Note: the PDK is modified. The flow below ran on ASAP7 with modified .lib files, in which the cells' delays, pin capacitances and power were randomly rescaled. The results are therefore not those of the original ASAP7. The other PDK files (.lef, .gds, wire RC) are unchanged.

### src/rtl/branch_resolver_v3.sv
// Branch resolver for RV32I conditional branches, JAL and JALR.
// Computes direction, redirect target and link address, trains a PC-indexed
// table of 2-bit saturating direction counters read combinationally by fetch,
// and keeps saturating counts of resolved conditional branches and mispredicts.
// PIPE=0 presents results in the issue cycle; PIPE=1 adds one stage register.
module branch_resolver_v3 #(
  parameter int XLEN      = 32,
  parameter int BHT_DEPTH = 64,
  parameter int PIPE      = 1
) (
  input  logic            clk,
  input  logic            rst,
  input  logic [XLEN-1:0] f_pc,
  output logic            f_pred_taken,
  input  logic            in_valid,
  input  logic [XLEN-1:0] in_pc,
  input  logic [31:0]     in_instr,
  input  logic [XLEN-1:0] in_rs1,
  input  logic [XLEN-1:0] in_rs2,
  input  logic            in_pred_taken,
  input  logic            flush,
  output logic            res_valid,
  output logic            res_taken,
  output logic            redirect,
  output logic [XLEN-1:0] redirect_pc,
  output logic [XLEN-1:0] link_pc,
  output logic            illegal,
  output logic [31:0]     br_cnt,
  output logic [31:0]     mp_cnt
);

  localparam int IDX_W = $clog2(BHT_DEPTH);

  localparam logic [6:0] OP_BRANCH = 7'b1100011;
  localparam logic [6:0] OP_JAL    = 7'b1101111;
  localparam logic [6:0] OP_JALR   = 7'b1100111;

  // One resolved control transfer; cond marks a legal conditional branch,
  // the only kind that trains the table and bumps the counters.
  typedef struct packed {
    logic             valid;
    logic             taken;
    logic             redirect;
    logic             illegal;
    logic             cond;
    logic [XLEN-1:0]  redirect_pc;
    logic [XLEN-1:0]  link_pc;
    logic [IDX_W-1:0] idx;
  } res_t;

  logic [6:0]      opcode;
  logic [2:0]      funct3;
  logic [XLEN-1:0] imm_i, imm_b, imm_j;
  logic [XLEN-1:0] seq_pc, br_target, jal_target, jalr_sum;
  logic            eq, lt, ltu;

  res_t issue, staged, out;
  logic [1:0]      bht [BHT_DEPTH];
  logic [XLEN-1:0] hold_rpc, hold_lpc;

  assign opcode = in_instr[6:0];
  assign funct3 = in_instr[14:12];
  assign imm_i  = {{(XLEN-12){in_instr[31]}}, in_instr[31:20]};
  assign imm_b  = {{(XLEN-13){in_instr[31]}}, in_instr[31], in_instr[7],
                   in_instr[30:25], in_instr[11:8], 1'b0};
  assign imm_j  = {{(XLEN-21){in_instr[31]}}, in_instr[31], in_instr[19:12],
                   in_instr[20], in_instr[30:21], 1'b0};

  assign seq_pc     = in_pc + XLEN'(4);
  assign br_target  = in_pc + imm_b;
  assign jal_target = in_pc + imm_j;
  assign jalr_sum   = in_rs1 + imm_i;

  assign eq  = (in_rs1 == in_rs2);
  assign lt  = ($signed(in_rs1) < $signed(in_rs2));
  assign ltu = (in_rs1 < in_rs2);

  // Decode and resolve the incoming instruction; reset and flush squash it.
  always_comb begin
    // NOTE: the whole struct gets a default first so no path leaves a field
    // unassigned, which would otherwise infer a latch.
    issue = '0;
    if (in_valid && !rst && !flush) begin
      unique case (opcode)
        OP_BRANCH: begin
          issue.valid   = 1'b1;
          issue.link_pc = seq_pc;
          issue.idx     = in_pc[IDX_W+1:2];
          unique case (funct3)
            3'b000:  issue.taken = eq;
            3'b001:  issue.taken = !eq;
            3'b100:  issue.taken = lt;
            3'b101:  issue.taken = !lt;
            3'b110:  issue.taken = ltu;
            3'b111:  issue.taken = !ltu;
            default: issue.illegal = 1'b1;
          endcase
          issue.cond        = !issue.illegal;
          issue.redirect    = issue.cond && (issue.taken != in_pred_taken);
          issue.redirect_pc = issue.taken ? br_target : seq_pc;
        end
        OP_JAL: begin
          issue.valid       = 1'b1;
          issue.taken       = 1'b1;
          issue.redirect    = 1'b1;
          issue.redirect_pc = jal_target;
          issue.link_pc     = seq_pc;
        end
        OP_JALR: begin
          issue.valid       = 1'b1;
          issue.taken       = 1'b1;
          issue.redirect    = 1'b1;
          issue.redirect_pc = {jalr_sum[XLEN-1:1], 1'b0};
          issue.link_pc     = seq_pc;
        end
        default: ;
      endcase
    end
  end

  if (PIPE != 0) begin : g_pipe
    res_t stage;
    // Stage register: one result per cycle, cleared by reset, empty after flush.
    always_ff @(posedge clk) begin
      if (rst) stage <= '0;
      else     stage <= issue;
    end
    assign staged = stage;
  end else begin : g_comb
    assign staged = issue;
  end

  // Flush also kills whatever result is being presented this cycle.
  assign out = flush ? '0 : staged;

  assign res_valid    = out.valid;
  assign res_taken    = out.taken;
  assign redirect     = out.redirect;
  assign illegal      = out.illegal;
  assign redirect_pc  = out.valid ? out.redirect_pc : hold_rpc;
  assign link_pc      = out.valid ? out.link_pc     : hold_lpc;
  assign f_pred_taken = bht[f_pc[IDX_W+1:2]][1];

  // Predictor training at the edge that ends the output cycle; no read bypass.
  always_ff @(posedge clk) begin
    if (rst) begin
      // NOTE: the table is built from flops, not a RAM macro, so every entry
      // can be returned to weakly-not-taken in the same reset edge.
      for (int i = 0; i < BHT_DEPTH; i++) bht[i] <= 2'b01;
    end else if (out.valid && out.cond) begin
      if (out.taken) begin
        if (bht[out.idx] != 2'b11) bht[out.idx] <= bht[out.idx] + 2'b01;
      end else begin
        if (bht[out.idx] != 2'b00) bht[out.idx] <= bht[out.idx] - 2'b01;
      end
    end
  end

  // Saturating performance counters, counted in the output cycle.
  always_ff @(posedge clk) begin
    if (rst) begin
      br_cnt <= '0;
      mp_cnt <= '0;
    end else if (out.valid && out.cond) begin
      if (br_cnt != '1)                 br_cnt <= br_cnt + 32'd1;
      if (out.redirect && mp_cnt != '1) mp_cnt <= mp_cnt + 32'd1;
    end
  end

  // Last presented addresses, shown while no result is valid.
  always_ff @(posedge clk) begin
    if (rst) begin
      hold_rpc <= '0;
      hold_lpc <= '0;
    end else if (out.valid) begin
      hold_rpc <= out.redirect_pc;
      hold_lpc <= out.link_pc;
    end
  end

endmodule
### config.mk
export PLATFORM = asap7
export DESIGN_NAME = branch_resolver_v3
export DESIGN_NICKNAME = d
export VERILOG_FILES = /design/src/rtl/branch_resolver_v3.sv
export SDC_FILE = /design/constraint.sdc
export NUM_CORES = 1
export LEC_CHECK = 0
export ABC_AREA = 1
export BC_NLDM_LIB_FILES = /design/modified/asap7sc7p5t_AO_RVT_FF_nldm_211120.lib /design/modified/asap7sc7p5t_INVBUF_RVT_FF_nldm_220122.lib /design/modified/asap7sc7p5t_OA_RVT_FF_nldm_211120.lib /design/modified/asap7sc7p5t_SIMPLE_RVT_FF_nldm_211120.lib /design/modified/asap7sc7p5t_SEQ_RVT_FF_nldm_220123.lib
export BUFFER_PORTS_ARGS = -buffer_cell BUFx2_ASAP7_75t_R
export CAP_MARGIN = 15
export CORE_ASPECT_RATIO = 0.5
export CORE_MARGIN = 2.5
export CORE_UTILIZATION = 60
export CORNER = BC
export DETAILED_ROUTE_END_ITERATION = 10
export GPL_TIMING_DRIVEN = 0
export HOLD_SLACK_MARGIN = 8.0
export PLACE_DENSITY_LB_ADDON = 0.15
export SLEW_MARGIN = 20
export SYNTH_ARGS = -nofsm -noshare
export SYNTH_HDL_FRONTEND = slang
export SYNTH_SLANG_ARGS = --single-unit
### constraint.sdc
# times in ps, capacitances in fF
create_clock -name clk -period 479 [get_ports clk]
set_input_delay 47.9 -clock clk [delete_from_list [all_inputs] [get_ports clk]]
set_output_delay 47.9 -clock clk [all_outputs]
set_load 2 [all_outputs]
### asap7_excerpts/config.mk
# Excerpt of asap7/config.mk
# A value set with ?= is a default, which the design's own settings replace.
export DONT_USE_CELLS          = *x1p*_ASAP7* *xp*_ASAP7*
export DONT_USE_CELLS          += SDF* ICG*
export IO_PLACER_H             ?= M4
export IO_PLACER_V             ?= M5
export MIN_ROUTING_LAYER       ?= M2
export MIN_CLK_ROUTING_LAYER   ?= M4
export MAX_ROUTING_LAYER       ?= M7
### asap7_excerpts/tech.lef
# Excerpt of asap7/lef/asap7_tech_1x_201209.lef
LAYER M2
  TYPE ROUTING ;
  DIRECTION HORIZONTAL ;
  WIDTH 0.018 ;
  PITCH 0.045 0.036 ;
END M2
LAYER M3
  TYPE ROUTING ;
  DIRECTION VERTICAL ;
  PITCH 0.036 ;
  WIDTH 0.018 ;
END M3
LAYER M4
  TYPE ROUTING ;
  DIRECTION HORIZONTAL ;
  PITCH 0.048 ;
  WIDTH 0.024 ;
END M4
LAYER M5
  TYPE ROUTING ;
  DIRECTION VERTICAL ;
  PITCH 0.048 ;
  WIDTH 0.024 ;
END M5
LAYER M6
  TYPE ROUTING ;
  DIRECTION HORIZONTAL ;
  PITCH 0.064 ;
  WIDTH 0.032 ;
END M6
LAYER M7
  TYPE ROUTING ;
  DIRECTION VERTICAL ;
  PITCH 0.064 ;
  WIDTH 0.032 ;
  TYPE ROUTING ;
  DIRECTION VERTICAL ;
END M7
# Excerpt of asap7/lef/asap7sc7p5t_28_R_1x_220121a.lef
SITE asap7sc7p5t
  CLASS CORE ;
  SIZE 0.054 BY 0.270 ;
END asap7sc7p5t
### asap7_excerpts/setRC.tcl
# Excerpt of asap7/setRC.tcl
# kohm/um and fF/um, for estimates until the routed wires are extracted.
set_layer_rc -layer M2 -resistance 4.62311E-02 -capacitance 1.84542E-01
set_layer_rc -layer M3 -resistance 3.63251E-02 -capacitance 1.53955E-01
set_layer_rc -layer M4 -resistance 2.03083E-02 -capacitance 1.89434E-01
set_layer_rc -layer M5 -resistance 1.93005E-02 -capacitance 1.71593E-01
set_layer_rc -layer M6 -resistance 1.18619E-02 -capacitance 1.76146E-01
set_layer_rc -layer M7 -resistance 1.25311E-02 -capacitance 1.47030E-01
set_wire_rc -signal -resistance 3.23151E-02 -capacitance 1.73323E-01
set_wire_rc -clock -resistance 5.13971E-02 -capacitance 1.44549E-01
### asap7_excerpts/modified/cells.lib
/* modified .lib: these are not the original PDK's values */
/* Excerpt of the modified library that the flow read. It holds, for a selection of cell families,
   the type with the most instances after synthesis (run 1). Some cells of the worst setup path
   after synthesis (run 1) are included. Some of that path's arcs have their delay table, with only
   the index points near the path's slews and loads. Of an arc's conditions, only those that set its
   delay on the path are kept. The other tables are samples, cut to their first index points. All
   files have the units and conditions of the first. Other cells, attributes and tables are omitted.
   */
/* /design/modified/asap7sc7p5t_AO_RVT_FF_nldm_211120.lib (modified) */
library (asap7sc7p5t_AO_RVT_FF_nldm_211120) {
  delay_model : table_lookup;
  capacitive_load_unit (1,ff);
  leakage_power_unit : "1pW";
  time_unit : "1ps";
  voltage_unit : "1V";
  nom_voltage : 0.77;
  lu_table_template (delay_template_7x7_x1) {
    variable_1 : input_net_transition;
    variable_2 : total_output_net_capacitance;
  }
  cell (AO21x1_ASAP7_75t_R) {
    area : 0.08748;
    leakage_power () {
      value : 27.8851;
    }
    pin (Y) {
      direction : output;
      function : "(A1 * A2) + (B)";
      max_capacitance : 46.08;
      timing () {
        related_pin : "A1";
        timing_sense : positive_unate;
        timing_type : combinational;
        cell_rise (delay_template_7x7_x1) {
          index_1 ("5, 10, 20");
          index_2 ("0.72, 1.44, 2.88");
          values ( \
            "17.7199, 20.9889, 26.844", \
            "18.9816, 22.2559, 28.1033", \
            "21.0707, 24.4048, 30.3144" \
          );
        }
      }
    }
    pin (A1) {
      direction : input;
      capacitance : 0.545607;
    }
    pin (A2) {
      direction : input;
      capacitance : 0.558072;
    }
    pin (B) {
      direction : input;
      capacitance : 0.558327;
    }
  }
}
/* /design/modified/asap7sc7p5t_INVBUF_RVT_FF_nldm_220122.lib (modified) */
library (asap7sc7p5t_INVBUF_RVT_FF_nldm_211120) {
  lu_table_template (delay_template_7x7_x1) {
    variable_1 : input_net_transition;
    variable_2 : total_output_net_capacitance;
  }
  cell (BUFx12f_ASAP7_75t_R) {
    area : 0.26244;
    pin (Y) {
      direction : output;
      function : "A";
      max_capacitance : 368.64;
      timing () {
        related_pin : "A";
        timing_sense : positive_unate;
        timing_type : combinational;
        cell_rise (delay_template_7x7_x1) {
          index_1 ("20, 40, 80");
          index_2 ("23.04, 46.08");
          values ( \
            "31.1122, 39.8556", \
            "36.3207, 45.1278", \
            "43.0889, 51.8687" \
          );
        }
      }
    }
    pin (A) {
      direction : input;
      capacitance : 2.5237;
    }
  }
  cell (BUFx2_ASAP7_75t_R) {
    area : 0.0729;
    leakage_power () {
      value : 31.3123;
    }
    pin (Y) {
      direction : output;
      function : "A";
      max_capacitance : 92.16;
    }
    pin (A) {
      direction : input;
      capacitance : 0.559731;
    }
  }
  cell (INVx1_ASAP7_75t_R) {
    area : 0.04374;
    leakage_power () {
      value : 20.222;
    }
    pin (Y) {
      direction : output;
      function : "!A";
      max_capacitance : 46.08;
      timing () {
        related_pin : "A";
        timing_sense : negative_unate;
        timing_type : combinational;
        cell_fall (delay_template_7x7_x1) {
          index_1 ("10, 20");
          index_2 ("0.72, 1.44, 2.88");
          values ( \
            "8.2155, 11.032, 15.8039", \
            "10.3435, 14.1227, 19.9589" \
          );
        }
      }
    }
    pin (A) {
      direction : input;
      capacitance : 0.683716;
    }
  }
}
/* /design/modified/asap7sc7p5t_OA_RVT_FF_nldm_211120.lib (modified) */
library (asap7sc7p5t_OA_RVT_FF_nldm_211120) {
  lu_table_template (delay_template_7x7_x1) {
    variable_1 : input_net_transition;
    variable_2 : total_output_net_capacitance;
  }
  power_lut_template (power_template_7x7_x1) {
    variable_1 : input_transition_time;
    variable_2 : total_output_net_capacitance;
  }
  cell (OA21x2_ASAP7_75t_R) {
    area : 0.10206;
    pin (Y) {
      direction : output;
      function : "(A1 * B) + (A2 * B)";
      max_capacitance : 92.16;
      timing () {
        related_pin : "B";
        timing_sense : positive_unate;
        timing_type : combinational;
        when : "(A1 * !A2)";
        cell_fall (delay_template_7x7_x1) {
          index_1 ("5, 10, 20");
          index_2 ("1.44, 2.88");
          values ( \
            "14.7118, 17.2642", \
            "16.663, 19.2168", \
            "20.3255, 22.903" \
          );
        }
      }
    }
    pin (A1) {
      direction : input;
      capacitance : 0.618357;
    }
    pin (A2) {
      direction : input;
      capacitance : 0.64849;
    }
    pin (B) {
      direction : input;
      capacitance : 0.636321;
    }
  }
  cell (OAI21x1_ASAP7_75t_R) {
    area : 0.11664;
    leakage_power () {
      value : 37.5456;
    }
    pin (Y) {
      direction : output;
      function : "(!A1 * !A2) + (!B)";
      max_capacitance : 46.08;
      internal_power () {
        related_pin : "B";
        when : "(!A1 * A2)";
        rise_power (power_template_7x7_x1) {
          index_1 ("5, 10, 20");
          index_2 ("0.72, 1.44, 2.88");
          values ( \
            "0.475231, 0.48442, 0.4972", \
            "0.464222, 0.469767, 0.481483", \
            "0.464353, 0.468561, 0.472946" \
          );
        }
      }
    }
    pin (A1) {
      direction : input;
      capacitance : 1.23921;
    }
    pin (A2) {
      direction : input;
      capacitance : 1.07892;
    }
    pin (B) {
      direction : input;
      capacitance : 1.37889;
    }
  }
}
/* /design/modified/asap7sc7p5t_SIMPLE_RVT_FF_nldm_211120.lib (modified) */
library (asap7sc7p5t_SIMPLE_RVT_FF_nldm_250407) {
  lu_table_template (delay_template_7x7) {
    variable_1 : input_net_transition;
    variable_2 : total_output_net_capacitance;
  }
  power_lut_template (power_template_7x7) {
    variable_1 : input_transition_time;
    variable_2 : total_output_net_capacitance;
  }
  cell (AND2x2_ASAP7_75t_R) {
    area : 0.08748;
    cell_leakage_power : 31.9863;
    leakage_power () {
      value : 31.9863;
    }
    pin (Y) {
      direction : output;
      function : "(A * B)";
      max_capacitance : 92.16;
      timing () {
        related_pin : "A";
        timing_sense : positive_unate;
        timing_type : combinational;
        cell_fall (delay_template_7x7) {
          index_1 ("10, 20, 40");
          index_2 ("1.44, 2.88");
          values ( \
            "20.4474, 23.2452", \
            "24.5715, 27.3706", \
            "31.1012, 34.0239" \
          );
        }
      }
    }
    pin (A) {
      direction : input;
      capacitance : 0.62208;
    }
    pin (B) {
      direction : input;
      capacitance : 0.634712;
    }
  }
  cell (MAJx2_ASAP7_75t_R) {
    area : 0.13122;
    cell_leakage_power : 68.8392;
    leakage_power () {
      value : 68.8392;
    }
    pin (Y) {
      direction : output;
      function : "(A * B) + (A * C) + (B * C)";
      max_capacitance : 92.16;
      timing () {
        related_pin : "A";
        timing_sense : positive_unate;
        timing_type : combinational;
        cell_rise (delay_template_7x7) {
          index_1 ("5, 10, 20");
          index_2 ("1.44, 2.88, 5.76");
          values ( \
            "14.2339, 16.4361, 20.2034", \
            "15.471, 17.6698, 21.4279", \
            "17.9182, 20.1104, 23.8598" \
          );
        }
      }
    }
    pin (A) {
      direction : input;
      capacitance : 0.574277;
    }
    pin (B) {
      direction : input;
      capacitance : 1.08811;
    }
    pin (C) {
      direction : input;
      capacitance : 0.937042;
    }
  }
  cell (NAND2x1_ASAP7_75t_R) {
    area : 0.08748;
    cell_leakage_power : 32.13;
    leakage_power () {
      value : 32.13;
    }
    pin (Y) {
      direction : output;
      function : "(!A) + (!B)";
      max_capacitance : 46.08;
    }
    pin (A) {
      direction : input;
      capacitance : 1.13293;
    }
    pin (B) {
      direction : input;
      capacitance : 1.13458;
    }
  }
  cell (NAND2x2_ASAP7_75t_R) {
    area : 0.1458;
    pin (Y) {
      direction : output;
      function : "(!A) + (!B)";
      max_capacitance : 92.16;
      timing () {
        related_pin : "B";
        timing_sense : negative_unate;
        timing_type : combinational;
        cell_rise (delay_template_7x7) {
          index_1 ("5, 10, 20");
          index_2 ("2.88, 5.76, 11.52, 23.04");
          values ( \
            "12.0728, 17.7793, 28.84, 50.7047", \
            "14.3599, 20.0936, 31.2281, 53.1703", \
            "18.5397, 24.9077, 36.0789, 58.079" \
          );
        }
      }
    }
    pin (A) {
      direction : input;
      capacitance : 2.20404;
    }
    pin (B) {
      direction : input;
      capacitance : 2.33285;
    }
  }
  cell (NOR2x1_ASAP7_75t_R) {
    area : 0.08748;
    cell_leakage_power : 31.6523;
    leakage_power () {
      value : 31.6523;
    }
    pin (Y) {
      direction : output;
      function : "(!A * !B)";
      max_capacitance : 46.08;
      internal_power () {
        related_pin : "B";
        rise_power (power_template_7x7) {
          index_1 ("5, 10, 20");
          index_2 ("0.72, 1.44, 2.88");
          values ( \
            "0.565294, 0.578358, 0.588865", \
            "0.550769, 0.561603, 0.57588", \
            "0.548202, 0.553699, 0.562805" \
          );
        }
      }
    }
    pin (A) {
      direction : input;
      capacitance : 1.28554;
    }
    pin (B) {
      direction : input;
      capacitance : 1.30294;
    }
  }
  cell (NOR2x2_ASAP7_75t_R) {
    area : 0.1458;
    pin (Y) {
      direction : output;
      function : "(!A * !B)";
      max_capacitance : 92.16;
      timing () {
        related_pin : "B";
        timing_sense : negative_unate;
        timing_type : combinational;
        cell_rise (delay_template_7x7) {
          index_1 ("10, 20");
          index_2 ("1.44, 2.88, 5.76");
          values ( \
            "6.65751, 8.52576, 11.9296", \
            "8.23919, 10.7139, 14.7206" \
          );
        }
      }
    }
    pin (A) {
      direction : input;
      capacitance : 2.48781;
    }
    pin (B) {
      direction : input;
      capacitance : 2.62736;
    }
  }
  cell (OR4x1_ASAP7_75t_R) {
    area : 0.10206;
    cell_leakage_power : 24.5844;
    leakage_power () {
      value : 24.5844;
    }
    pin (Y) {
      direction : output;
      function : "(A) + (B) + (C) + (D)";
      max_capacitance : 46.08;
      timing () {
        related_pin : "A";
        timing_sense : positive_unate;
        timing_type : combinational;
        cell_rise (delay_template_7x7) {
          index_1 ("5, 10");
          index_2 ("0.72, 1.44");
          values ( \
            "11.5795, 13.9703", \
            "13.234, 15.6277" \
          );
        }
      }
    }
    pin (A) {
      direction : input;
      capacitance : 0.775177;
    }
    pin (B) {
      direction : input;
      capacitance : 0.724101;
    }
    pin (C) {
      direction : input;
      capacitance : 0.722554;
    }
    pin (D) {
      direction : input;
      capacitance : 0.743923;
    }
  }
  cell (XOR2x2_ASAP7_75t_R) {
    area : 0.16038;
    cell_leakage_power : 111.981;
    leakage_power () {
      value : 111.981;
    }
    pin (Y) {
      direction : output;
      function : "(A * !B) + (!A * B)";
      max_capacitance : 92.16;
      timing () {
        related_pin : "A";
        timing_sense : non_unate;
        timing_type : combinational;
        cell_rise (delay_template_7x7) {
          index_1 ("5, 10");
          index_2 ("1.44, 2.88");
          values ( \
            "19.7156, 21.9221", \
            "20.9679, 23.178" \
          );
        }
      }
    }
    pin (A) {
      direction : input;
      capacitance : 0.766786;
    }
    pin (B) {
      direction : input;
      capacitance : 0.83294;
    }
  }
}
/* /design/modified/asap7sc7p5t_SEQ_RVT_FF_nldm_220123.lib (modified) */
library (asap7sc7p5t_SEQ_RVT_FF_nldm_220123) {
  lu_table_template (delay_template_7x7) {
    variable_1 : input_net_transition;
    variable_2 : total_output_net_capacitance;
  }
  power_lut_template (passive_power_template_7x1) {
    variable_1 : input_transition_time;
  }
  cell (DFFHQNx1_ASAP7_75t_R) {
    area : 0.2916;
    leakage_power () {
      value : 54.2513;
    }
    pin (QN) {
      direction : output;
      function : "IQN";
      max_capacitance : 46.08;
      timing () {
        related_pin : "CLK";
        timing_sense : non_unate;
        timing_type : rising_edge;
        cell_rise (delay_template_7x7) {
          index_1 ("5, 10");
          index_2 ("0.72, 1.44");
          values ( \
            "32.4047, 35.6028", \
            "33.9147, 37.0745" \
          );
        }
      }
    }
    pin (CLK) {
      direction : input;
      capacitance : 0.579431;
      internal_power () {
        when : "(!D * !QN)";
        fall_power (passive_power_template_7x1) {
          index_1 ("5, 10");
          values ( \
            "0.744537, 0.738527" \
          );
        }
      }
    }
    pin (D) {
      direction : input;
      capacitance : 0.689698;
    }
    ff (IQN,IQNN) {
      clocked_on : "CLK";
      next_state : "!D";
    }
  }
}
# results with the modified .lib
=== The excerpt's cells in the synthesized netlist (run 1) ===
{| class="wikitable"
|+ Cells by type
! cell !! number !! total area (µm²)
|-
| NOR2x1 || 690 || 60.361
|-
| INVx1 || 498 || 21.783
|-
| DFFHQNx1 || 331 || 96.520
|-
| OAI21x1 || 272 || 31.726
|-
| NAND2x1 || 236 || 20.645
|-
| XOR2x2 || 171 || 27.425
|-
| AND2x2 || 167 || 14.609
|-
| AO21x1 || 163 || 14.259
|-
| OA21x2 || 151 || 15.411
|-
| BUFx2 || 112 || 8.165
|-
| MAJx2 || 26 || 3.412
|-
| OR4x1 || 19 || 1.939
|-
| NAND2x2 || 14 || 2.041
|-
| NOR2x2 || 10 || 1.458
|-
| BUFx12f || 7 || 1.837
|-
| types not in the excerpt (28) || 532 || 77.157
|-
| all cells || 3,399 || 398.748
|}

=== Cell delays on the worst setup path before layout (run 1) ===
OpenSTA, ideal clock, no wires.

* Path kind: in2reg
* Arrival at the input port: 47.9 ps

{| class="wikitable"
|+ Arcs
! cell !! timing arc !! edge in and out !! input transition (ps) !! load (fF) !! cell delay (ps) !! output arrival (ps)
|-
| BUFx6f || A to Y || rise to rise || 0.0 || 16.39 || 24.7 || 72.6
|-
| NOR2x2 || B to Y || rise to fall || 29.6 || 3.62 || 12.7 || 85.3
|-
| NAND2x2 || B to Y || fall to rise || 17.9 || 9.53 || 31.2 || 116.5
|-
| INVx3 || A to Y || rise to fall || 53.4 || 2.32 || 13.9 || 130.4
|-
| BUFx4f || A to Y || fall to fall || 18.8 || 6.29 || 29.3 || 159.7
|-
| OA21x2 || B to Y || fall to fall || 17.0 || 1.29 || 19.0 || 178.7
|-
| NOR2x1 || A to Y || fall to rise || 9.2 || 0.68 || 6.9 || 185.6
|-
| INVx1 || A to Y || rise to fall || 11.7 || 1.08 || 10.1 || 195.7
|-
| OAI21x1 || A2 to Y || fall to rise || 11.7 || 1.24 || 12.4 || 208.1
|-
| NOR2x1 || A to Y || rise to fall || 21.0 || 1.29 || 11.3 || 219.5
|-
| NOR2x1 || A to Y || fall to rise || 12.3 || 2.41 || 11.7 || 231.1
|-
| NOR2x2 || A to Y || rise to fall || 17.9 || 4.72 || 13.2 || 244.4
|-
| NOR2x2 || B to Y || fall to rise || 16.0 || 5.03 || 12.7 || 257.0
|-
| NOR2x2 || B to Y || rise to fall || 17.7 || 3.71 || 10.8 || 267.9
|-
| OAI21x1 || A1 to Y || fall to rise || 16.4 || 1.29 || 14.7 || 282.6
|-
| BUFx6f || A to Y || rise to rise || 20.7 || 11.82 || 30.1 || 312.6
|-
| BUFx12f || A to Y || rise to rise || 23.1 || 34.23 || 36.2 || 348.8
|-
| NOR3x2 || A to Y || rise to fall || 35.8 || 4.63 || 16.5 || 365.3
|-
| AND2x2 || A to Y || fall to fall || 36.4 || 2.49 || 32.0 || 397.3
|-
| NOR2x2 || A to Y || fall to rise || 13.2 || 0.69 || 6.6 || 403.9
|}

* Arrival: 403.9 ps
* Data required time: 464.2 ps
* Path slack: 60.3 ps

# results with the modified .lib
==> metrics list, run 1 <==
* DRC violation count after routing: 0
- Before CTS, the worst setup slack after placement is between 0.2 and 0.3 ps.
- The flow ran to the end, and the final reports show no timing, DRC or antenna violations.
* TritonRoute pass-1 iters: 4
- Endpoints failing hold: 0
- Measured along the x axis, the die boundary spans 41.5 um.
* Post-synthesis cell count: 3,399
- Total of warnings raised by yosys: 1
- Vias per Instance: 7.28
* Total Nets Final: 3,924
* GR Overflow Total: 0
* Worst Setup Path Type: register to register
- Max clock buf depth: 3
- The core region is 649 um2.
* Power per cell area: 5920 mW/mm2
* Initial drt markers: roughly 470
* Kind of start point of the critical path: register
- The most used flip-flop cell after synthesis is DFFHQNx1.
* Ports placed on the boundary: 298
* Async set or reset register ratio after synthesis: 0
- Share of layout cells above drive strength 1: 0.321
- CTS placed an instance of BUFx8 at the clock tree root.
- After clock tree synthesis, the clock-pin slew on the worst setup and hold paths is 23 ps.
- The detailed router put a total of roughly 3500 um of wire on M2.
* Post-Layout Cell Count: 3,934
* Routed WL per cell: 2.42 um
- First element of the critical path: g_pipe.stage[3]$_SDFF_PP0_
- Number of global-route vias before repair: 26.3k
- Worst path most repeated cell: NOR2x1
- Starting density of the core: 0.615
* Maximum fanout along the worst path: 10
* Max-slew headroom: 0.234
- In the final layout, the multi-input gates occupy approximately 270 um2.
- The die is 23.2 um tall.
* Minimum clock period after layout: 470 ps
* Clock tree from TritonCTS: done
- The area growth from synthesis to layout is 9.33%.
- Via count of the routed design: around 29k
- In this run the tool buffered the top-level ports with 256 buffer cells.
- Entering global routing, the biggest net connects 27 pins.
- #FFs+latches synth: approximately 330
- In the detailed route, the total length drawn on M4 is 767 um.
- The count of nets left with antenna violations once routing finished came out at 0.
- In this run the cell area of the synthesized design comes to 399 um2.
- Setup violators final: 0
- Counting cells, the worst reg-to-reg path comes to 18.
- The worst setup path is captured at a register.
* Detailed Place HPWL: 7750 um
* Max Cap Viol: 0
- The worst hold path passes through 4 cells.
- Final hold analysis gives a worst-case slack of roughly 13 ps.
- The min-delay analysis places its worst path in the category input port to register.
- Across all register-to-register paths, the minimum setup slack is 9 ps.
- H-tree depth: 1
- Largest incremental delay on the critical path: roughly 67 ps
- The analysis attributes to cell leakage a power of 0.137 uW.
- The congestion estimate from routability-driven global placement came to 0.619.
- Sequence of cells on the critical path: BUFx2 > NOR2x1 > INVx1 > OAI21x1 > NOR2x1 > INVx1 > OAI21x1 > NOR2x1 > NOR2x1 > NOR2x2 > NOR2x2 > NOR2x2 > OAI21x1 > BUFx6f > BUFx12f > NOR3x2 > AND2x2 > NOR2x1
- Counting every net in the synthesized netlist gives about 3.6k.
* Wire length of the first global-routing pass: between 10,000 and 15,000 um
- The largest individual stage delay along the critical path comes from the cell INVx1.
- Summing all flip-flop and latch instances after layout gives approximately 97 um2.
* Clock latency of the later-clocked register in the worst-skew pair: 107 ps
- Each instance of the synthesized netlist takes up on average about 0.12 um2.
* Worst-case hold path end point: g_pipe.stage[23]$_SDFF_PP0_
* Sequential fraction of the synthesis area: 0.242
- Number of buffers created by CTS: 18
* Timing-limited maximum frequency: roughly 2.1 GHz
- In the final timing run, aggregate negative setup slack is 0 ps.
- For this run, the total global-route usage over all layers was measured as 0.116.
* Number of sinks on the clock net: 331
- After layout, the worst setup slack is 8.80 ps.
- Pins over their slew limit: 0
* Worst Max-Slew Pin Slew: 245 ps
* Die area: 963 um2
* Diode count: 0
- WL final: 9520 um
- Min-Delay Startpoint: in_pc[17]
* Share of the core filled with cells: 0.672
- Including well taps, the total number of placed cells is 3,821.
* Count of filler cells inserted in the layout: 3,611
- Fin crit share: 0.982
* Distinct cell type count of the synthesized netlist: 43
- Setup repair after global routing left no endpoint under its margin.
- In this run the critical register-to-register path is launched from g_pipe.stage[3]$_SDFF_PP0_.
* Critical R2R Capture: bht[46][0]$_SDFFCE_PN1P_
- STA puts the critical path data required time at 572 ps.
- The floorplan has 66 rows.
- Clock Skew: 10.7 ps
* M3 wire len: 4820 um
- Largest voltage drop on the vdd net: around 4 mV
- STA puts the critical path data arrival time at 563 ps.
-- timing repair --
item                                   in CTS  in global routing
hold buffers                               73                  0
gates resized for setup                     0                  3
setup buffers                               0                  8
endpoints found under the hold margin      64                  0
setup endpoints to repair                   0                 51
-- through the flow --
| step | cell area, um2 | power [uW] |
|---|---|---|
| 2_1_floorplan | 399 | 1660 |
| 3_3_place_gp | 422 | 1750 |
| 3_5_place_dp | 422 | 1750 |
| 4_1_cts | 435 | 2580 |
| 5_1_grt | 436 | 2630 |
| 6_report | 436 | 2580 |
-- worst max-delay path, delay by kind of cell (launching register included) --
| kind | cells | cell delay (ps) |
|---|---|---|
| simple gates | 10 | 151 |
| compound gates | 3 | 60 |
| flops | 1 | 36 |
| buf+inv | 5 | 178 |
-- layer usage --
metal | vias to the layer above | global-route usage | part of all wire
M7 | - | 0 | 0.00063
M6 | 2 | 0 | 0.00032
M5 | 12 | 0.0296 | 0.049
M2 | 15394 | 0.252 | 0.36
M1 | 11373 | - | -
M3 | 1518 | 0.254 | 0.51
M4 | 322 | 0.0203 | 0.081
-- flip-flops by register name, summed over array words and instances (netlist names) --
signal / cells
hold_rpc: 32
hold_lpc: 32
g_pipe.stage: 75
mp_cnt: 32
br_cnt: 32
bht: 128
-- worst max-delay path by stage --
stage                               end  slack (ps)  cells past startpoint
2_1_floorplan  bht[25][0]$_SDFFCE_PN1P_          60                     20
3_3_place_gp   bht[12][1]$_SDFFCE_PN0P_           5                     19
3_5_place_dp   bht[11][1]$_SDFFCE_PN0P_         0.3                     19
4_1_cts         bht[8][1]$_SDFFCE_PN0P_          11                     16
5_1_grt        bht[46][0]$_SDFFCE_PN1P_           2                     18
6_report       bht[46][0]$_SDFFCE_PN1P_           9                     18
-- layout make-up --
type,instances,area share
multi-input combinational,2402,0.609
sequential,331,0.221
timing repair buffer,337,0.0568
inverter,511,0.0519
buffer,155,0.0328
clock buffer,24,0.0147
tap,166,0.0111
clock inverter,8,0.00264
-- report_power, final --
group          internal, uW  switching [uW]  total [uW]
clock                   447             407         854
sequential             1050           0.235        1050
combinational           319             352         671
total                  1820             759        2580
-- synthesized netlist by cell type (7+ instances only) --
cell type / n / share of area
OR4x1: 19 / 0.0049
MAJx2: 26 / 0.0086
DFFHQNx1: 331 / 0.24
NAND2x2: 14 / 0.0051
NOR2x2: 10 / 0.0037
AND4x1: 11 / 0.0028
BUFx12f: 7 / 0.0046
INVx1: 498 / 0.055
OR3x1: 7 / 0.0015
BUFx6f: 16 / 0.0059
OR2x2: 15 / 0.0033
NOR3x1: 93 / 0.037
BUFx3: 12 / 0.0026
NOR3x2: 50 / 0.037
AOI22x1: 69 / 0.025
AND3x1: 59 / 0.013
OAI21x1: 272 / 0.080
XNOR2x2: 54 / 0.022
AOI21x1: 84 / 0.025
XOR2x2: 171 / 0.069
AO21x1: 163 / 0.036
AND2x2: 167 / 0.037
NAND2x1: 236 / 0.052
BUFx2: 112 / 0.020
OA21x2: 151 / 0.039
NOR2x1: 690 / 0.15
INVx2: 10 / 0.0015
-- cells in the final DEF (no fill, tap or decap), types with 6 or more instances in the layout --
master / instances
AOI22x1: 69
INVx2: 11
BUFx6f: 17
BUFx16f: 17
BUFx2: 439
OAI21x1: 272
NOR2x2: 10
AND2x2: 167
OR2x2: 15
NAND2x2: 14
OR4x1: 19
AOI21x1: 84
BUFx3: 21
AND2x4: 6
MAJx2: 26
NOR2x1: 690
DFFHQNx1: 331
INVx1: 497
OR3x1: 7
NAND2x1: 236
XNOR2x2: 54
XOR2x2: 171
AND3x1: 59
AND4x1: 11
NOR3x2: 50
NOR3x1: 93
BUFx12f: 7
AO22x1: 6
OA21x2: 151
AO21x1: 163
NAND3x1: 6
INVx3: 7
-- kinds of logic (layout without fill, tap and decap cells) --
logic type / count (synthesis) / after routing / share of synthesized area
xor+xnor: 225 / 225 / 0.0905
buf+inv: 666 / 1035 / 0.0925
flops: 331 / 331 / 0.242
compound gates: 760 / 760 / 0.211
simple gates: 1388 / 1388 / 0.354
fa+ha+maj: 29 / 29 / 0.0101
Power figures use the tool's default switching activity.
==> run 2, diff against run 1 <==
--- a/config.mk
+++ b/config.mk
@@ -7,7 +7,7 @@
 export LEC_CHECK = 0
 export ABC_AREA = 1
 export BC_NLDM_LIB_FILES = /design/modified/asap7sc7p5t_AO_RVT_FF_nldm_211120.lib /design/modified/asap7sc7p5t_INVBUF_RVT_FF_nldm_220122.lib /design/modified/asap7sc7p5t_OA_RVT_FF_nldm_211120.lib /design/modified/asap7sc7p5t_SIMPLE_RVT_FF_nldm_211120.lib /design/modified/asap7sc7p5t_SEQ_RVT_FF_nldm_220123.lib
-export BUFFER_PORTS_ARGS = -buffer_cell BUFx2_ASAP7_75t_R
+export BUFFER_PORTS_ARGS = -buffer_cell BUFx4_ASAP7_75t_R
 export CAP_MARGIN = 15
 export CORE_ASPECT_RATIO = 0.5
 export CORE_MARGIN = 2.5
# results with the modified .lib
==> metrics list, run 2 (synthesized netlist as in run 1, its figures left out) <==
* Run status: finished, final reports clean
* Worst Max-Slew Pin Slew: 244 ps (-1.19 ps)
* Largest net degree at the start of global routing: 26 (-3.7%)
- The clock skew after layout was 14.1 ps (+3.37 ps).
* Share of layout cells above drive strength 1: 0.319 (-0.00171)
- Placed cell count: 3,821 (unchanged)
* Sw power: 752 uW (-0.92%)
- Vias per Instance: 7.30 (+0.37%)
- Leaving out fill and tap cells, the most frequent cell in the layout is NOR2x1.
- The final total negative setup slack was 0 ps (unchanged).
- The smallest setup slack after layout is 13.8 ps (+5.05 ps).
* Timing-limited maximum frequency: 2.15 GHz (+1.1%)
- The number of global-route vias before repair was 26.5k (+0.78%).
- Required @ worst endpoint: 575 ps (+2 ps)
- Kind of start point of the critical path: register
* Die boundary height: 23.2 um (unchanged)
- Synth-to-Final Area Change: 10.9%
- Number of sinks on the clock net: 331 (unchanged)
* Arrival @ worst endpoint: 561 ps (-3 ps)
* Internal power consumption: 1830 uW (+0.49%)
- The power density of the placed cells was 5830 mW/mm2 (-1.4%).
* Overall fraction of global-route tracks in use: 0.116 (-0.000177)
- The worst supply voltage drop on vdd was 3.61 mV (-9.4%).
- DRC violation count after routing: 0 (unchanged)
* Worst slack at placement: 2.03 ps (+1.75 ps)
- The number of standard cells in the layout, taps in and fillers out is 3,926 (-0.20%).
- Starting density of the core: 0.615 (unchanged)
* Power Total: 2580 uW (about the same)
- Max-slew headroom: 0.238 (+0.00371)
* Endpoints failing hold: 0 (unchanged)
- The number of DRC markers after the initial detailed-route iteration was 419 (-9.9%).
* TritonRoute pass-1 iters: 4 (unchanged)
- Max Cap Viol: 0 (unchanged)
- The global route total overflow is 0 (unchanged).
* Clock tree from TritonCTS: done
* Minimum clock period after layout: 465 ps (-5.05 ps)
- The wire length per cell came to 2.43 um (+0.47%).
* Die width: 41.5 um (unchanged)
- Maximum fanout along the worst path: 10 (unchanged)
* Clock latency of the later-clocked register in the worst-skew pair: 111 ps (+4 ps)
- The clock share of power was 0.325 (-0.006).
- The path class of the tightest hold or removal check is input port to register.
- bht holds more flip-flops than any other register.
* Cell at the root of the clock tree: BUFx8
- Fin crit share: 0.971 (-0.0105)
- Pins over their slew limit: 0 (unchanged)
* Leak pwr: 0.140 uW (+2.1%)
- Clock slew at the register clock pins of the worst setup and hold paths: 29 ps (+6 ps)
- Ports placed on the boundary: 298 (unchanged)
- The filler cell count in the final layout came to 3,586 (-0.69%).
- The logic gate share of total power was 0.266 (+0.006).
- Row count: 66 (unchanged)
- The total clock buffers created by CTS was 18 (unchanged).
* Number of flip-flops in the largest register: 128 (unchanged)
- Buffers added on ports: 256 (unchanged)
- The worst setup path is captured at a register.
- H-tree depth: 1 (unchanged)
- Flop pwr share: 0.409 (about the same)
- Diode count: 0 (unchanged)
- The overall die area was 963 um2 (unchanged).
* Most frequent cells in the layout: 690 x NOR2x1, 498 x INVx1, 331 x DFFHQNx1
- The switching share of power was 0.291 (-0.00291).
- The wire length of the first global-routing pass was 14,300 um (-0.10%).
* Worst Setup Path Type: register to register
* Setup violators final: 0 (unchanged)
- Gp weighted congestion: 0.619 (about the same)
- The routed wire length came to 9550 um (+0.26%).
* Max clock buf depth: 3 (unchanged)
- Total Nets Final: 3,916 (-0.20%)
* Via count of the routed design: 28.7k (+0.17%)
- The largest registers in the layout are bht (128), g_pipe.stage (75).
- The area of the core region is 649 um2 (unchanged).
- The HPWL after detailed placement is 7750 um (about the same).
* Routed Antenna Nets: 0 (unchanged)
-- run 2: final timing paths --
path	from	endpoint	slack [ps]	depth (start not counted)
max reg2reg	g_pipe.stage[3]$_SDFF_PP0_	bht[46][0]$_SDFFCE_PN1P_	14	18
max	g_pipe.stage[3]$_SDFF_PP0_	bht[46][0]$_SDFFCE_PN1P_	14	18
min reg2reg	bht[8][0]$_SDFFCE_PN1P_	bht[8][0]$_SDFFCE_PN1P_	38	1
min	in_pc[11]	g_pipe.stage[17]$_SDFF_PP0_	12	4
-- run 2: critical path: stages (launching register included) --
cell and delay (ps):
DFFHQNx1 37, BUFx2 37, NOR2x1 15, INVx1 69
OAI21x1 30, NOR2x1 11, INVx1 11, OAI21x1 14
NOR2x1 12, NOR2x1 12, NOR2x2 15, NOR2x2 14
NOR2x2 12, OAI21x1 16, BUFx6f 31, BUFx12f 31
NOR3x2 20, AND2x2 31, NOR2x1 8
-- run 2: cell type report --
class	count	area, um2	area share
plain buffers	155	14.3	0.0323
clock buffers	27	6.50	0.0147
clock inverters	5	0.671	0.00152
inverters	511	22.6	0.0511
multi-input cells	2402	265	0.600
flip-flops and latches	331	96.5	0.218
well taps	166	4.84	0.0109
repair buffers	329	31.6	0.0714
-- run 2: layer usage --
metal | routed length, um | GRT usage
M7 | 0 | 0
M2 | 3380 | 0.249
M5 | 438 | 0.0280
M3 | 4860 | 0.255
M4 | 871 | 0.0232
M6 | 0 | 0
-- run 2: stage by stage --
| stage | area (um2) | util | hold slack, ps |
|---|---|---|---|
| floorplan | 399 | - | 35.2 |
| CTS | 442 | 0.681 | 9.82 |
| detailed placement | 430 | 0.663 | 37.6 |
| global placement | 430 | 0.663 | 37.3 |
| global route | 442 | 0.682 | 10.8 |
| finish | 442 | 0.682 | 12.3 |
-- run 2: power by group through the flow --
stage	Clock [uW]	Sequential, uW	Combinational [uW]
final	839	1050	687
after CTS	840	1050	686
after detailed placement	0	1100	672
after global routing	868	1050	712
after floorplan	0	1100	563
after global placement	0	1100	667
-- run 2: repair_timing --
item,4_1_cts,5_1_grt
setup buffers,0,8
gates resized for setup,0,2
hold buffers,65,0
hold endpoints to repair,63,0
endpoints found under the setup margin,0,45
==> run 3, diff against run 2 <==
--- a/config.mk
+++ b/config.mk
@@ -14,9 +14,10 @@
 export CORE_UTILIZATION = 60
 export CORNER = BC
 export DETAILED_ROUTE_END_ITERATION = 10
+export GPL_ROUTABILITY_DRIVEN = 0
 export GPL_TIMING_DRIVEN = 0
 export HOLD_SLACK_MARGIN = 8.0
-export PLACE_DENSITY_LB_ADDON = 0.15
+export PLACE_DENSITY = 0.82
 export SLEW_MARGIN = 20
 export SYNTH_ARGS = -nofsm -noshare
 export SYNTH_HDL_FRONTEND = slang
# results with the modified .lib
==> metrics list, run 3 (synthesized netlist as in run 1, its figures left out) <==
- The run finished with clean final reports.
- Timing-limited maximum frequency: 2.13 GHz (-1.1%)
- The clock share of power is 0.323 (-0.002).
* Leak pwr: 0.140 uW (about the same)
* Flop pwr share: 0.410 (about the same)
- Most frequent cells in the layout: 690 x NOR2x1, 498 x INVx1, 331 x DFFHQNx1
* Max clock buf depth: 3 (unchanged)
- Clock Skew: 14.8 ps (+0.701 ps)
- The HPWL after detailed placement was 7730 um (-0.26%).
- TritonCTS built the clock tree.
* Worst path top cell family by delay: buffers and inverters
- Slowest-stage cell, CP: BUFx3
* Overall fraction of global-route tracks in use: 0.115 (-0.000175)
* Die area: 963 um2 (unchanged)
- The number of global-route vias before repair was 26.7k (+0.42%).
- The post-layout net count is 3,915 (-0.026%).
- The headroom to the max-slew limit was 0.250 (+0.0121).
- The wire length of the first global-routing pass is 14,300 um (+0.30%).
* Die boundary height: 23.2 um (unchanged)
- Worst min path class: input port to register
- The total clock buffers created by CTS came to 19 (+1).
- Most frequent standard cell in the layout excluding fill and tap cells: NOR2x1
- Largest net degree at the start of global routing: 25 (-3.8%)
- The per-cell via count in the routed design came to 7.35 (+0.61%).
* Share of the core filled with cells: 0.681 (about the same)
* H-tree depth: 1 (unchanged)
* Setup violators final: 0 (unchanged)
- The floorplan row count is 66 (unchanged).
- Fin crit share: 0.982 (+0.0105)
- The worst hold slack across all endpoints came to 13.1 ps (+0.833 ps).
- Clock latency of the later-clocked register in the worst-skew pair: 112 ps (about the same)
- The transition time of the tightest slew-check pin was 240 ps (-3.87 ps).
- Counting flops per register, the top entry is bht.
* Worst path most repeated cell: NOR2x1
* Largest incremental delay on the critical path: 51 ps (-18 ps)
- Minimum clock period after layout: 470 ps (+5.01 ps)
- The logic gate share of total power came to 0.267 (about the same).
- The number of DRC markers after the initial detailed-route iteration came to 336 (-20%).
- The die width is 41.5 um (unchanged).
- WL final: 9500 um (-0.51%)
- The growth of design area from synthesis to finish was 10.8% (about the same).
* Ports placed on the boundary: 298 (unchanged)
- The area of the core region was 649 um2 (unchanged).
- Routed Antenna Nets: 0 (unchanged)
- STA classifies the critical path endpoint as a register.
- Maximum fanout along the worst path: 10 (unchanged)
- CTS placed an instance of BUFx8 at the clock tree root.
* Arrival @ worst endpoint: 561 ps (about the same)
- Sequence of cells on the critical path: BUFx3 > BUFx3 > AOI22x1 > OAI21x1 > NOR2x1 > NOR2x1 > OAI21x1 > NOR2x1 > NOR2x2 > AOI21x1 > NOR2x2 > BUFx12f > NOR3x2 > NOR2x1 > INVx1 > OAI21x1
- Reg2Reg Setup Slack: 9 ps (-5 ps)
- Number of flip-flops in the largest register: 128 (unchanged)
* Count of filler cells inserted in the layout: 3,480 (-3.0%)
* Diode count: 0 (unchanged)
- Largest voltage drop on the vdd net: 3.11 mV (-14%)
- The critical path is of the register to register type.
- Routed WL per cell: 2.42 um (-0.39%)
- The DRC violations left was 0 (unchanged).
- TritonRoute pass-1 iters: 4 (unchanged)
- Via count of the routed design: 28.8k (+0.48%)
* Pins over their slew limit: 0 (unchanged)
* Required @ worst endpoint: 569 ps (-5 ps)
* Count of buffer and inverter cells on the critical path: 4 (-1)
* Buffers added on ports: 256 (unchanged)
- Power per cell area: 5820 mW/mm2 (-0.27%)
- The count of endpoints failing hold in the final timing report is 0 (unchanged).
- Registers with the most flip-flops: bht (128), g_pipe.stage (75)
* Internal power consumption: 1810 uW (-0.97%)
- Kind of start point of the critical path: register
- The switching power total came to 761 uW (+1.1%).
- Clock slew at the register clock pins of the worst setup and hold paths: 21 ps (-9 ps)
- The global route total overflow was 0 (unchanged).
- The initial core utilization was 0.615 (unchanged).
- The share of post-route cells with drive strength above 1 came to 0.319 (-0.000906).
- The switching share of power was 0.296 (+0.00432).
- Number of sinks on the clock net: 331 (unchanged)
* Max Cap Viol: 0 (unchanged)
-- run 3: changes by cell type in the layout (fill, tap and decap cells not counted), sizes merged --
cell	delta
BUF	-7
INV	+2
-- run 3: layout make-up --
cell class / count / area [um2] / share of cell area
Buffer: 155 / 14.3 / 0.0325
Inverter: 511 / 22.6 / 0.0512
Tap cell: 166 / 4.84 / 0.0110
Clock buffer: 22 / 5.98 / 0.0135
Clock inverter: 7 / 0.948 / 0.00214
Sequential cell: 331 / 96.5 / 0.218
Multi-Input combinational cell: 2402 / 265 / 0.600
Timing Repair Buffer: 327 / 31.4 / 0.0710
-- run 3: worst paths after layout --
| path | start | end | cells after the start |
|---|---|---|---|
| max reg2reg | g_pipe.stage[0]$_SDFF_PP0_ | bht[12][1]$_SDFFCE_PN0P_ | 16 |
| min reg2reg | bht[50][0]$_SDFFCE_PN1P_ | bht[50][0]$_SDFFCE_PN1P_ | 1 |
| max | g_pipe.stage[0]$_SDFF_PP0_ | bht[12][1]$_SDFFCE_PN0P_ | 16 |
| min | in_pc[7] | g_pipe.stage[5]$_SDFF_PP0_ | 4 |
-- run 3: tightest hold or removal path, cell delays in order --
cell and delay, ps:
BUFx2 17, BUFx4 31, INVx1 21, NOR2x1 13
-- run 3: through the flow --
stage	instance area [um2]	power [uW]	TNS [ps]	setup WS [ps]	std cells
after CTS	441	2570	0	9.47	3914
after global routing	442	2630	-0.169	-0.169	3921
after detailed placement	430	1770	0	6.67	3821
after global placement	430	1760	0	8.80	3821
final	442	2570	0	8.83	3921
after floorplan	399	1660	0	60.3	3399
-- run 3: power by group through the flow --
stage	logic, uW	clock network [uW]	registers [uW]
after floorplan	563	0	1100
after global placement	666	0	1100
after detailed placement	671	0	1100
after CTS	685	832	1050
after global routing	711	863	1050
final	688	829	1050
-- run 3: repair_timing --
item                                    4_1_cts  5_1_grt
setup buffers                                 0        5
endpoints found under the setup margin        0       51
hold endpoints to repair                     62        2
hold buffers                                 64        2
resized for setup                             0        4
-- run 3: routing by layer --
layer	wire length, um	global-route usage
M4	877	0.0235
M2	3320	0.247
M5	457	0.0279
M3	4840	0.256
M6	3	0
M7	0	0
